## config.mk

```make
export PLATFORM = ihp-sg13g2
export DESIGN_NAME = solver_dispatch
export DESIGN_NICKNAME = d
export VERILOG_FILES = /design/src/rtl/solver_dispatch.sv
export SDC_FILE = /design/constraint.sdc
export NUM_CORES = 1
export LEC_CHECK = 0
export ABC_AREA = 1
export BUFFER_PORTS_ARGS = -buffer_cell sg13g2_buf_2
export CORE_ASPECT_RATIO = 1.75
export CORE_MARGIN = 30
export CORE_UTILIZATION = 45
export CTS_CLUSTER_SIZE = 4
export DETAILED_ROUTE_END_ITERATION = 8
export PLACE_DENSITY = 0.86
export SLEW_MARGIN = 20
export SYNTH_ARGS = -nofsm -noshare
export SYNTH_HDL_FRONTEND = slang
export SYNTH_SLANG_ARGS = --single-unit
```

## constraint.sdc

```tcl
create_clock -name clock -period 3.1 [get_ports clock]
set_input_delay 0.62 -clock clock [delete_from_list [all_inputs] [get_ports clock]]
set_output_delay 0.62 -clock clock [all_outputs]
set_load 0.02 [all_outputs]
```

## src/rtl/solver_dispatch.sv

```systemverilog
// Host-side driver for one fractal solver core: config push, c-limb load, start, result return.
// Optional build macro SOLVER_DISPATCH_PERF_EN adds res_cycles (WAIT_DONE cycle count per job).
//
// state     | meaning
// ----------+-----------------------------------------------------------
// IDLE      | waiting for a job; job_ready=1
// CFG       | one cycle pushing shadow num_limbs/iter_lim to the solver
// LOAD_RE   | streaming c-real limbs 0..N-1 into the solver
// LOAD_IM   | streaming c-imag limbs 0..N-1 into the solver
// START     | one-cycle solve start pulse
// WAIT_DONE | waiting for the solver done flag, then capturing the result
// RESULT    | presenting the result until the collector takes it
module solver_dispatch #(
  parameter int LIMB_INDEX_BITS = 6,
  parameter int LIMB_BITS       = 32,
  parameter int TAG_BITS        = 16
) (
  input  logic                       clock,
  input  logic                       reset,
  input  logic                       cfg_wr,
  input  logic [LIMB_INDEX_BITS-1:0] cfg_num_limbs,
  input  logic [15:0]                cfg_iter_lim,
  input  logic                       job_valid,
  output logic                       job_ready,
  input  logic [TAG_BITS-1:0]        job_tag,
  input  logic                       limb_valid,
  output logic                       limb_ready,
  input  logic [LIMB_BITS-1:0]       limb_data,
  output logic                       res_valid,
  input  logic                       res_ready,
  output logic [TAG_BITS-1:0]        res_tag,
  output logic [15:0]                res_iter,
  output logic                       res_escaped,
`ifdef SOLVER_DISPATCH_PERF_EN
  output logic [31:0]                res_cycles,
`endif
  output logic                       wr_real_en,
  output logic                       wr_imag_en,
  output logic [LIMB_INDEX_BITS-1:0] wr_ind,
  output logic [LIMB_BITS-1:0]       wr_data,
  output logic                       wr_num_limbs_en,
  output logic [LIMB_INDEX_BITS-1:0] num_limbs_data,
  output logic                       wr_iter_lim_en,
  output logic [15:0]                iter_lim_data,
  output logic                       start,
  input  logic                       out_ready,
  input  logic [15:0]                iteration_count
);

  localparam logic [LIMB_INDEX_BITS-1:0] ONE_LIMB      = LIMB_INDEX_BITS'(1);
  localparam logic [15:0]                ITER_LIM_INIT = 16'd255;
  localparam logic [15:0]                ITER_HIT_LIM  = 16'hFFFF;

  typedef enum logic [2:0] {
    IDLE,
    CFG,
    LOAD_RE,
    LOAD_IM,
    START,
    WAIT_DONE,
    RESULT
  } state_t;

  state_t state, state_nxt;

  logic [LIMB_INDEX_BITS-1:0] shadow_num_limbs;
  logic [15:0]                shadow_iter_lim;
  logic                       cfg_dirty;
  logic                       cfg_take;
  logic [LIMB_INDEX_BITS-1:0] job_n;
  logic [LIMB_INDEX_BITS-1:0] limb_cnt;
  logic                       limb_last;
  logic [TAG_BITS-1:0]        tag_q;

  // A zero limb count would wedge the load loop, so such writes are dropped outright.
  assign cfg_take  = cfg_wr && (cfg_num_limbs != '0);
  assign limb_last = (limb_cnt == (job_n - ONE_LIMB));

  always_ff @(posedge clock) begin
    if (reset) begin
      state <= IDLE;
    end else begin
      state <= state_nxt;
    end
  end

  always_comb begin
    state_nxt       = state;
    job_ready       = 1'b0;
    limb_ready      = 1'b0;
    res_valid       = 1'b0;
    wr_real_en      = 1'b0;
    wr_imag_en      = 1'b0;
    wr_ind          = '0;
    wr_data         = '0;
    wr_num_limbs_en = 1'b0;
    num_limbs_data  = '0;
    wr_iter_lim_en  = 1'b0;
    iter_lim_data   = '0;
    start           = 1'b0;
    case (state)
      IDLE: begin
        // Held low while reset is asserted so every output reads 0 during reset.
        job_ready = !reset;
        if (job_valid && !reset) begin
          state_nxt = cfg_dirty ? CFG : LOAD_RE;
        end
      end
      CFG: begin
        wr_num_limbs_en = 1'b1;
        num_limbs_data  = shadow_num_limbs;
        wr_iter_lim_en  = 1'b1;
        iter_lim_data   = shadow_iter_lim;
        state_nxt       = LOAD_RE;
      end
      LOAD_RE: begin
        limb_ready = 1'b1;
        wr_real_en = limb_valid;
        wr_ind     = limb_cnt;
        wr_data    = limb_data;
        if (limb_valid && limb_last) begin
          state_nxt = LOAD_IM;
        end
      end
      LOAD_IM: begin
        limb_ready = 1'b1;
        wr_imag_en = limb_valid;
        wr_ind     = limb_cnt;
        wr_data    = limb_data;
        if (limb_valid && limb_last) begin
          state_nxt = START;
        end
      end
      START: begin
        start     = 1'b1;
        state_nxt = WAIT_DONE;
      end
      WAIT_DONE: begin
        if (out_ready) begin
          state_nxt = RESULT;
        end
      end
      RESULT: begin
        res_valid = 1'b1;
        if (res_ready) begin
          state_nxt = IDLE;
        end
      end
      default: begin
        state_nxt = IDLE;
      end
    endcase
  end

  always_ff @(posedge clock) begin
    if (reset) begin
      shadow_num_limbs <= ONE_LIMB;
      shadow_iter_lim  <= ITER_LIM_INIT;
      cfg_dirty        <= 1'b1;
    end else begin
      if (cfg_take) begin
        shadow_num_limbs <= cfg_num_limbs;
        shadow_iter_lim  <= cfg_iter_lim;
        cfg_dirty        <= 1'b1;
      end else if (state == CFG) begin
        cfg_dirty <= 1'b0;
      end
    end
  end

  // job_n survives across jobs so a clean config skips the CFG cycle.
  always_ff @(posedge clock) begin
    if (reset) begin
      job_n    <= ONE_LIMB;
      limb_cnt <= '0;
      tag_q    <= '0;
    end else begin
      case (state)
        IDLE: begin
          if (job_valid) begin
            tag_q    <= job_tag;
            limb_cnt <= '0;
          end
        end
        CFG: begin
          job_n <= shadow_num_limbs;
        end
        LOAD_RE, LOAD_IM: begin
          if (limb_valid) begin
            limb_cnt <= limb_last ? '0 : limb_cnt + ONE_LIMB;
          end
        end
        default: begin
        end
      endcase
    end
  end

  always_ff @(posedge clock) begin
    if (reset) begin
      res_tag     <= '0;
      res_iter    <= '0;
      res_escaped <= 1'b0;
    end else if (state == WAIT_DONE && out_ready) begin
      res_tag     <= tag_q;
      res_iter    <= iteration_count;
      res_escaped <= (iteration_count != ITER_HIT_LIM);
    end
  end

`ifdef SOLVER_DISPATCH_PERF_EN
  logic [31:0] perf_cnt;

  always_ff @(posedge clock) begin
    if (reset) begin
      perf_cnt   <= '0;
      res_cycles <= '0;
    end else begin
      if (state == START) begin
        perf_cnt <= '0;
      end else if (state == WAIT_DONE) begin
        if (perf_cnt != 32'hFFFF_FFFF) begin
          perf_cnt <= perf_cnt + 32'd1;
        end
        if (out_ready) begin
          res_cycles <= perf_cnt;
        end
      end
    end
  end
`endif

endmodule

```

## Yosys cells after proc, flatten, opt, wreduce, memory -nomap -nowiden

Index checks and enable logic that the tools add are counted.

- Add/subtract/negate cells: 2
- Equality and inequality tests: 15
- Multiplexer cells: 22
- Reduce and logical (&&, ||, !) cells: 13

Operators by type and width:

| cell | number |
|---|---|
| $mux 32 | 1 |
| $mux 6 | 5 |
| $pmux 3 s7 | 1 |
| $mux 16 | 1 |
| $ne 16x16->1 const B | 1 |
| $mux 3 | 5 |
| $ne 2x2->1 const B | 6 |
| $pmux 6 s2 | 1 |
| $eq 3x3->1 const B | 3 |
| $mux 1 | 7 |
| $add 6x1->6 const B | 1 |
| $eq 3x2->1 const B | 2 |
| $eq 6x6->1 | 1 |
| $reduce_bool 6->1 | 1 |
| $sub 6x1->6 const B | 1 |
| $reduce_and 5->1 | 1 |
| $logic_and 1x1->1 | 4 |
| $reduce_or 2->1 | 2 |
| $eq 3x1->1 const B | 1 |
| $logic_not 3->1 | 1 |
| $reduce_and 3->1 | 1 |
| $mux 2 | 1 |
| $ne 2x1->1 const B | 1 |
| $reduce_and 2->1 | 1 |
| other kinds (2) | 2 |

- Flip-flop bits (word level): 87
- Input bits: 93
- Logic and storage cells: 62

## Longest topological paths before layout

Gate-level depths: netlist of run 1.

- Word-level depth: 5
- Gate-level depth with buffers: 12

## Worst setup path after synthesis of run 1

Ideal clock, no wire load.

- Path type: input port to output port
- Start: input port reset
- End: output port job_ready
- Arrival time: 1.034 ns
- Data required time: 2.480 ns
- Path slack: 1.446 ns
- Stages on the path: 3
- Path through: buf_2 > buf_1 > nor2_1

- Longest elaborated chain between the ends: 2

RTL lines:

| what | RTL line | source |
|---|---|---|
| start: declaration | 19 | `input logic reset,` |
| $logic_not 1->1 | 104 | `job_ready = !reset;` |
| $mux 1 | 101 | `case (state)` |
| end: declaration | 24 | `output logic job_ready,` |

Every way passes these cells.

## Final worst setup path of run 1

- Start: register state[0]
- End: output port iter_lim_data[11]

- Longest elaborated chain between the ends: 2

RTL lines:

| what | RTL line | source |
|---|---|---|
| start: declaration | 64 | `state_t state, state_nxt;` |
| start signal: assignment | 83 | `state <= state_nxt;` |
| $eq 3x1->1 | 101 |  |
| $mux 16 | 101 |  |
| end: declaration | 44 | `output logic [15:0] iter_lim_data,` |

Every way passes these cells.

==> metrics.txt, run 1 <==
Clock Latency Late Sink 300 ps; MaxCap Viol Count 0; Die ar. 0.0375 mm^2; commonest non-fill, non-tap cell in the layout buf_2; Setup Skew 11.9 ps; GR Overflow Total 0; simple logic cell fraction of the synthesized area 16.7%; worst-margin pin slew 238 ps; number of gates resized after CTS 0; DRC Markers 0; Worst Path Buf+Inv 4; power density over the cells 334 mW/mm^2; sequential fraction of the synthesis area 54.3%; Final Hold Vio Count 0; Max-slew headroom 90.5%; global-route wire length before repair 31,100 um; drt total wl 21,100 um; ANT cells 0; max incr delay on CP 300 ps; share of cells above drive strength 1 28.2%; Hold Crit Class reg2reg; WHS 292 ps; row count 46; die height 235 um; worst endpoint required time 2480 ps; CTS root buf buf_8; Leak 456 nW; crit path cell chain nand2_1 -> nor2_2 -> inv_1 -> buf_1 -> buf_1 -> nor2_1 -> buf_2; CTS HTree Levels 4; failing checks max-fanout violations; Worst Path Class, Setup reg2out; yosys warns 1; NumNets Final 916; max-fanout violation count 1; slowest stage cell, crit path dfrbpq_1; Setup violations, final 0; post-synthesis compound-gate area fraction 18.6%; port bufs 193; DP HPWL 18,100 um; Setup Buffers After CTS 0; Yosys cell types 26; die width 160 um; Post-Syn Instances 516; dpl cell area 0.0102 mm^2; largest family of logic cells by synthesized area compound AO/OA/AOI/OAI gates; most frequent cells in the layout buf_2 (193), dfrbpq_1 (87), tiehi (87); TritonCTS buffer count 17; Layout Utilization 63.8%; Sink Count 87; Antenna Nets Post-Route 0; largest net degree at the start of global routing 17; Worst EP arrival 1550 ps; Final min period 2170 ps; number of global-route vias before repair 4,293; f_max 0.460 GHz; WL/cell 25.4 um; Vias/cell 5.05; Max FO, Critical Path 8; Tap Cells 0; TritonRoute pass-1 iters 4; Crit path max-delay family buffers and inverters; Area Overhead vs Synth 40.5%; I/O pin total 194; total negative slack 0 ps; initial antenna violation count 0; mux cell area share after synthesis 0%; Max VDD drop 2.54 mV; gp weighted congestion 0.646; #FFs+latches synth 87; Mapped Area 0.00785 mm^2; crit end category output port; CTS tree built; core box area 0.0173 mm^2; CP Launch Type register; Mapped Avg Cell Area 15.2 um^2; 1st-iter DRT viols 218; status finished with violations; Finished Cell Area 0.0110 mm^2; Top cell by count, worst path buf_1; final period utilization 70.1%; GRT Total Usage 7.65%; Final Max Slew Viols 0; RSZ-0062 raised after global routing false; xor-xnor portion of the synthesized cell area 0.925%; cts hold-fix bufs 0; Reg clk slew, reported paths 30 ps; initial core utilization 45.4%; Vias 4,194; maximum buffer depth of the clock tree 2
power by group:
group / total [mW] / internal, mW / switching [mW]
Clock: 1.13 / 0.780 / 0.349
Combinational: 0.810 / 0.287 / 0.522
Sequential: 1.75 / 1.69 / 0.0510
Total: 3.68 / 2.76 / 0.922
layer usage:
layer / track usage (%) / routed length, um
Metal2: 18.6 / 10700
Metal4: 0.0968 / 483
Metal3: 12.6 / 9860
Metal5: 0 / 7
tightest hold or removal path: stages (launching register included):
cell and delay [ps]:
dfrbpq_1 170, inv_1 40, a21oi_1 50
sequential cells by signal, indices dropped and copies added (netlist names):
| signal | cells |
|---|---|
| limb_cnt | 6 |
| cfg_dirty | 1 |
| shadow_num_limbs | 6 |
| res_iter | 16 |
| state | 3 |
| res_escaped | 1 |
| tag_q | 16 |
| res_tag | 16 |
| shadow_iter_lim | 16 |
| job_n | 6 |
worst paths after layout:
path / startpoint / depth (start not counted) / slack (ps) / endpoint
worst max-delay path: state[0]$_SDFFE_PP0P_ / 7 / 930 / iter_lim_data[11]
worst min-delay path: shadow_iter_lim[9]$_SDFFE_PP0P_ / 2 / 290 / shadow_iter_lim[9]$_SDFFE_PP0P_
worst max register to register: state[0]$_SDFFE_PP0P_ / 7 / 1550 / res_iter[0]$_SDFFE_PP0P_
worst min register to register: shadow_iter_lim[9]$_SDFFE_PP0P_ / 2 / 290 / shadow_iter_lim[9]$_SDFFE_PP0P_
cell usage after synthesis, drive strengths merged:
master | number | area share [%]
nand2b | 3 | 0.35
nor4 | 2 | 0.28
tiehi | 1 | 0.092
dfrbpq | 87 | 54
o21ai | 77 | 8.9
buf | 32 | 3.7
nor3 | 5 | 0.76
nor2 | 56 | 5.5
a21o | 1 | 0.16
inv | 79 | 5.7
a22oi | 1 | 0.14
nand3 | 12 | 1.4
nor2b | 37 | 4.3
xor2 | 1 | 0.18
nand4 | 5 | 0.69
nand2 | 32 | 3.4
xnor2 | 4 | 0.74
a21oi | 81 | 9.4
logic make-up (layout without fill, tap and decap cells):
group,after synthesis,count (layout)
compound gates,160,160
simple gates,152,152
buf+inv,111,339
flops,87,87
xor+xnor,5,5
other cells,1,87
metrics by stage:
step | setup slack (ps) | power [mW] | std cells
2_1_floorplan | 1450 | 2.28 | 602
3_3_place_gp | 1280 | 2.56 | 804
3_5_place_dp | 1230 | 2.57 | 804
4_1_cts | 892 | 3.71 | 830
5_1_grt | 781 | 3.84 | 830
6_report | 927 | 3.68 | 830
area by class of cell:
cell class / instances / area (um^2)
clock buffer: 17 / 749
clock inverter: 9 / 49.0
fill: 927 / 6250
inverter: 79 / 450
multi-input combinational: 317 / 2840
sequential: 87 / 4260
tie: 87 / 631
timing repair buffer: 234 / 2050
Note: power is estimated with default switching activity, not from simulation.
==> run 2, diff against run 1 <==
PLACE_DENSITY = 0.89   (was 0.86)
clock period = 1.82 ns   (was 3.1 ns; I/O delays follow)
==> run 2 against run 1 <==
  * The run still ends with max-fanout violations unresolved
  * Register-to-register slack worse by 1000 ps
  * Sequential power rose by 70%
  * Hold slack worse by 52 ps
  * Sequential cell count is the same
  * Design area increased by 0.89%
  * Critical path depth unchanged
  * Final cell count rose by 1.1%
  * Routed wire length rose by 0.67%
  * Combinational power increased by 74%
  * Total power is 71% higher
  * Critical path type unchanged
  * Critical endpoint is now iter_lim_data[9]
==> metrics.txt, run 2 (synthesis gave the netlist of run 1 again) <==
initial antenna violation count 0; core box area 0.0173 mm^2; worst r2r src state[2]$_SDFFE_PP0P_; CTS root buf buf_8; row count 46; Final Hold Vio Count 0; NumNets Final 925; Combinational Power Share 22.4%; Crit path max-delay family buffers and inverters; ANT cells 0; WL/cell 25.3 um; cell-internal power 4.73 mW; Setup violations, final 0; clock group share of total power 30.5%; gp weighted congestion 0.647; CP startpoint state[0]$_SDFFE_PP0P_; status finished with violations; Worst Path Buf+Inv 4; global-route wire length before repair 30,400 um; Die ar. 0.0375 mm^2; pre-CTS setup slack 240 ps; CP Launch Type register; GRT Total Usage 7.59%; slowest stage cell, crit path dfrbpq_2; drt total wl 21,200 um; power density over the cells 567 mW/mm^2; Max FO, Critical Path 8; port bufs 193; Top cell by count, worst path buf_2; Clock Latency Late Sink 300 ps; I/O pin total 194; final period utilization 92.6%; Hold Path Origin iteration_count[6]; total negative slack 0 ps; CTS tree built; 1st-iter DRT viols 153; worst endpoint required time 1460 ps; f_max 0.594 GHz; largest net degree at the start of global routing 17; die width 160 um; sequential power share 47.1%; share of cells above drive strength 1 29.1%; crit end category output port; Max VDD drop 6.82 mV; Final min period 1680 ps; DP HPWL 18,300 um; final setup margin 135 ps; most frequent cells in the layout buf_2 (200), tiehi (87), dfrbpq_1 (86); MaxCap Viol Count 0; CTS HTree Levels 4; dpl cell area 0.0103 mm^2; Tap Cells 0; Worst Path Class, Setup reg2out; P_sw 1.58 mW; Sw Ratio 25.1%; GR Overflow Total 0; Total Power 6.31 mW; Vias/cell 4.97; Leak 451 nW; Max-slew headroom 90.4%; failing checks max-fanout violations; max-fanout violation count 1; Worst EP arrival 1320 ps; Sink Count 87; RSZ-0062 raised after global routing false; TritonRoute pass-1 iters 4; Reg clk slew, reported paths 30 ps; die height 235 um; Antenna Nets Post-Route 0; initial core utilization 45.4%; cts hold-fix bufs 0; Area Overhead vs Synth 41.7%; Layout Utilization 64.4%; Hold Crit Class in2reg; TritonCTS buffer count 17; Finished Cell Area 0.0111 mm^2; worst-margin pin slew 241 ps; crit path cell chain nand2_1 -> nor2_2 -> inv_2 -> buf_2 -> buf_2 -> nor2_1 -> buf_2; Setup Skew 10.0 ps; commonest non-fill, non-tap cell in the layout buf_2; DRC Markers 0; Final Max Slew Viols 0; number of global-route vias before repair 4,058; maximum buffer depth of the clock tree 2; Vias 4,169; max incr delay on CP 250 ps
==> run 2: through the flow <==
step,instances,hold slack (ps)
2_1_floorplan,602,269
3_3_place_gp,809,280
3_5_place_dp,809,283
4_1_cts,835,224
5_1_grt,839,213
6_report,839,240
==> run 2: path summary, 6_finish.rpt <==
| path | slack (ps) | endpoint | cells after the start |
|---|---|---|---|
| max | 140 | iter_lim_data[9] | 7 |
| min | 240 | res_iter[6]$_SDFFE_PP0P_ | 3 |
| max reg2reg | 520 | res_iter[4]$_SDFFE_PP0P_ | 6 |
| min reg2reg | 290 | res_tag[6]$_SDFFE_PP0P_ | 2 |
==> run 2: repair_timing <==
action / 4_1_cts / 5_1_grt
pin swaps: 0 / 1
setup endpoints to repair: 11 / 12
gates resized for setup: 1 / 3
setup buffers: 0 / 4
==> run 2: worst register-to-register path, stage by stage (launching register included) <==
cell and delay [ps]:
dfrbpq_1 260, inv_1 160, nor3_2 250, buf_2 200, buf_2 150, o21ai_1 70, a21oi_1 90
==> run 2: power groups by stage <==
stage                     Clock (mW)  Combinational, mW  Sequential [mW]
after floorplan                    0              0.891             2.99
final                           1.92               1.41             2.98
after detailed placement           0               1.39             3.00
after global routing            2.02               1.56             2.99
after CTS                       1.96               1.40             2.98
after global placement             0               1.37             2.99
==> run 2: metal layers <==
| metal | vias to the layer above | GRT usage (%) | wire, um |
|---|---|---|---|
| Metal5 | - | 0 | 0 |
| Metal3 | 65 | 12.0 | 9450 |
| Metal4 | 0 | 0.242 | 394 |
| Metal1 | 2278 | - | - |
| Metal2 | 1826 | 19.0 | 11400 |
==> run 2: layout make-up <==
class	instances	area [um^2]
clock inverters	9	49.0
flip-flops and latches	87	4260
repair buffers	243	2140
fillers	909	6150
inverters	79	452
clock buffers	17	749
multi-input cells	317	2840
tie cells	87	631
==> run 3, diff against run 2 <==
CELL_PAD_IN_SITES_DETAIL_PLACEMENT = 1   (was unset)
CELL_PAD_IN_SITES_GLOBAL_PLACEMENT = 1   (was unset)
CORE_UTILIZATION = 34   (was 45)
==> run 3 against run 2 <==
  * Critical endpoint is now iter_lim_data[12]
  * Die area grew 22%
  * Sequential cell count did not move
  * The run still ends with max-fanout violations unresolved
  * Combinational power barely moved
  * Routed wire length grew 11%
  * Final cell count grew 0.83%
  * Critical path depth up 1
  * Setup slack improved by 17 ps
  * First-iteration DRC count is 13% higher
  * Hold slack barely moved
  * Register-to-register slack hardly changed
==> metrics.txt, run 3 (synthesis gave the netlist of run 1 again) <==
row count 53; Top cell by count, worst path buf_2; WHS Endpoint res_iter[5]$_SDFFE_PP0P_; GRT Total Usage 6.92%; global-route wire length before repair 34,400 um; TritonCTS buffer count 17; cell-internal power 4.72 mW; Final min period 1670 ps; Finished Cell Area 0.0112 mm^2; r2r setup slk 510 ps; max-fanout violation count 1; Worst Path Class, Setup reg2out; Worst Path Buf+Inv 5; NumNets Final 932; Max VDD drop 33.4 mV; power density over the cells 570 mW/mm^2; core box area 0.0229 mm^2; Leak 704 nW; sequential power share 46.8%; clock group share of total power 30.8%; Antenna Nets Post-Route 0; CTS root buf buf_8; CTS tree built; Tap Cells 0; TritonRoute pass-1 iters 4; pre-CTS setup slack 300 ps; Metal3 WL 9490 um; Total Power 6.36 mW; Reg clk slew, reported paths 30 ps; CTS HTree Levels 4; Crit path max-delay family buffers and inverters; Sw Ratio 25.7%; total negative slack 0 ps; Combinational Power Share 22.5%; Area Overhead vs Synth 42.2%; Vias/cell 4.99; Setup violations, final 0; Clock Latency Late Sink 290 ps; number of global-route vias before repair 4,422; Setup Buffers After CTS 0; drt total wl 23,500 um; Max-slew headroom 90.8%; max incr delay on CP 200 ps; Hold Crit Class in2reg; Final Hold Vio Count 0; initial antenna violation count 0; MaxCap Viol Count 0; RSZ-0062 raised after global routing false; 1st-iter DRT viols 173; Setup Skew 10.2 ps; ANT cells 0; failing checks max-fanout violations; initial core utilization 34.3%; Hold Path Cell Cnt 3; GR Overflow Total 0; crit path cell chain inv_2 -> nand2_1 -> nor2_2 -> inv_1 -> buf_2 -> buf_2 -> nor2_1 -> buf_2; WL/cell 27.8 um; most frequent cells in the layout buf_2 (199), tiehi (87), dfrbpq_1 (86); cts hold-fix bufs 0; worst r2r src state[2]$_SDFFE_PP0P_; die width 175 um; crit end category output port; DP HPWL 20,100 um; Final Max Slew Viols 0; WHS 240 ps; P_sw 1.64 mW; Vias 4,218; gp weighted congestion 0.610; die height 261 um; f_max 0.600 GHz; status finished with violations; Worst EP arrival 1300 ps; Sink Count 87; routed length on Metal4 154 um; r2r worst-path depth 6; commonest non-fill, non-tap cell in the layout buf_2; worst endpoint required time 1460 ps; I/O pin total 194; maximum buffer depth of the clock tree 2; worst-margin pin slew 230 ps; CP Launch Type register; Max FO, Critical Path 8; final setup margin 152 ps; fillcell total 1,711; Hold Path Origin iteration_count[5]; Metal2 Wirelength 13,800 um; dpl cell area 0.0104 mm^2; largest net degree at the start of global routing 17; DRC Markers 0; Crit Reg-Reg Endpoint res_iter[6]$_SDFFE_PP0P_; Die ar. 0.0456 mm^2; port bufs 193; slowest stage cell, crit path dfrbpq_1; final period utilization 91.6%; share of cells above drive strength 1 28.6%
==> run 3: what timing repair did <==
item                                    4_1_cts  5_1_grt
endpoints found under the setup margin        3        8
pin swaps                                     0        0
gates cloned                                  0        0
resized for setup                             1        2
==> run 3: final cells by class <==
| type | instances | area (um^2) | area share (%) |
|---|---|---|---|
| Multi-Input combinational cell | 317 | 2840 | 25.4 |
| Inverter | 79 | 450 | 4.03 |
| Tie cell | 87 | 631 | 5.66 |
| Timing Repair Buffer | 250 | 2180 | 19.6 |
| Clock buffer | 17 | 749 | 6.71 |
| Clock inverter | 9 | 49.0 | 0.439 |
| Sequential cell | 87 | 4260 | 38.2 |
==> run 3: worst min-delay path, stage by stage <==
cell and delay [ps]:
buf_2 60, inv_1 30, a21oi_1 50
==> run 3: layer usage <==
layer | track usage, % | share of wire [%] | up-vias
Metal2 | 18.8 | 59 | 1893
Metal5 | 0 | 0 | -
Metal3 | 9.80 | 40 | 28
Metal1 | - | - | 2297
Metal4 | 0.0483 | 0.66 | 0
==> run 3: power groups by stage <==
stage,combinational (mW),sequential (mW),clock (mW)
floorplan,0.891,2.99,0
global placement,1.41,2.99,0
detailed placement,1.44,3.00,0
CTS,1.45,2.98,2.00
global route,1.59,3.00,2.08
finish,1.43,2.98,1.96
==> run 3: stage by stage <==
step | utilization (%) | cells
detailed placement | 45.3 | 820
finish | 48.8 | 846
global placement | 45.3 | 820
floorplan | - | 602
CTS | 48.8 | 846
global route | 48.8 | 846
==> run 3: worst max path at each step <==
stage                     startpoint  slack, ps  cells after the start           endpoint
2_1_floorplan  state[0]$_SDFFE_PP0P_        490                      6  iter_lim_data[10]
3_3_place_gp   state[0]$_SDFFE_PP0P_        370                      7   iter_lim_data[6]
3_5_place_dp   state[0]$_SDFFE_PP0P_        300                      7  iter_lim_data[12]
4_1_cts        state[1]$_SDFFE_PP0P_         60                      8  iter_lim_data[12]
5_1_grt        state[1]$_SDFFE_PP0P_          9                      8  iter_lim_data[12]
6_report       state[1]$_SDFFE_PP0P_        150                      8  iter_lim_data[12]
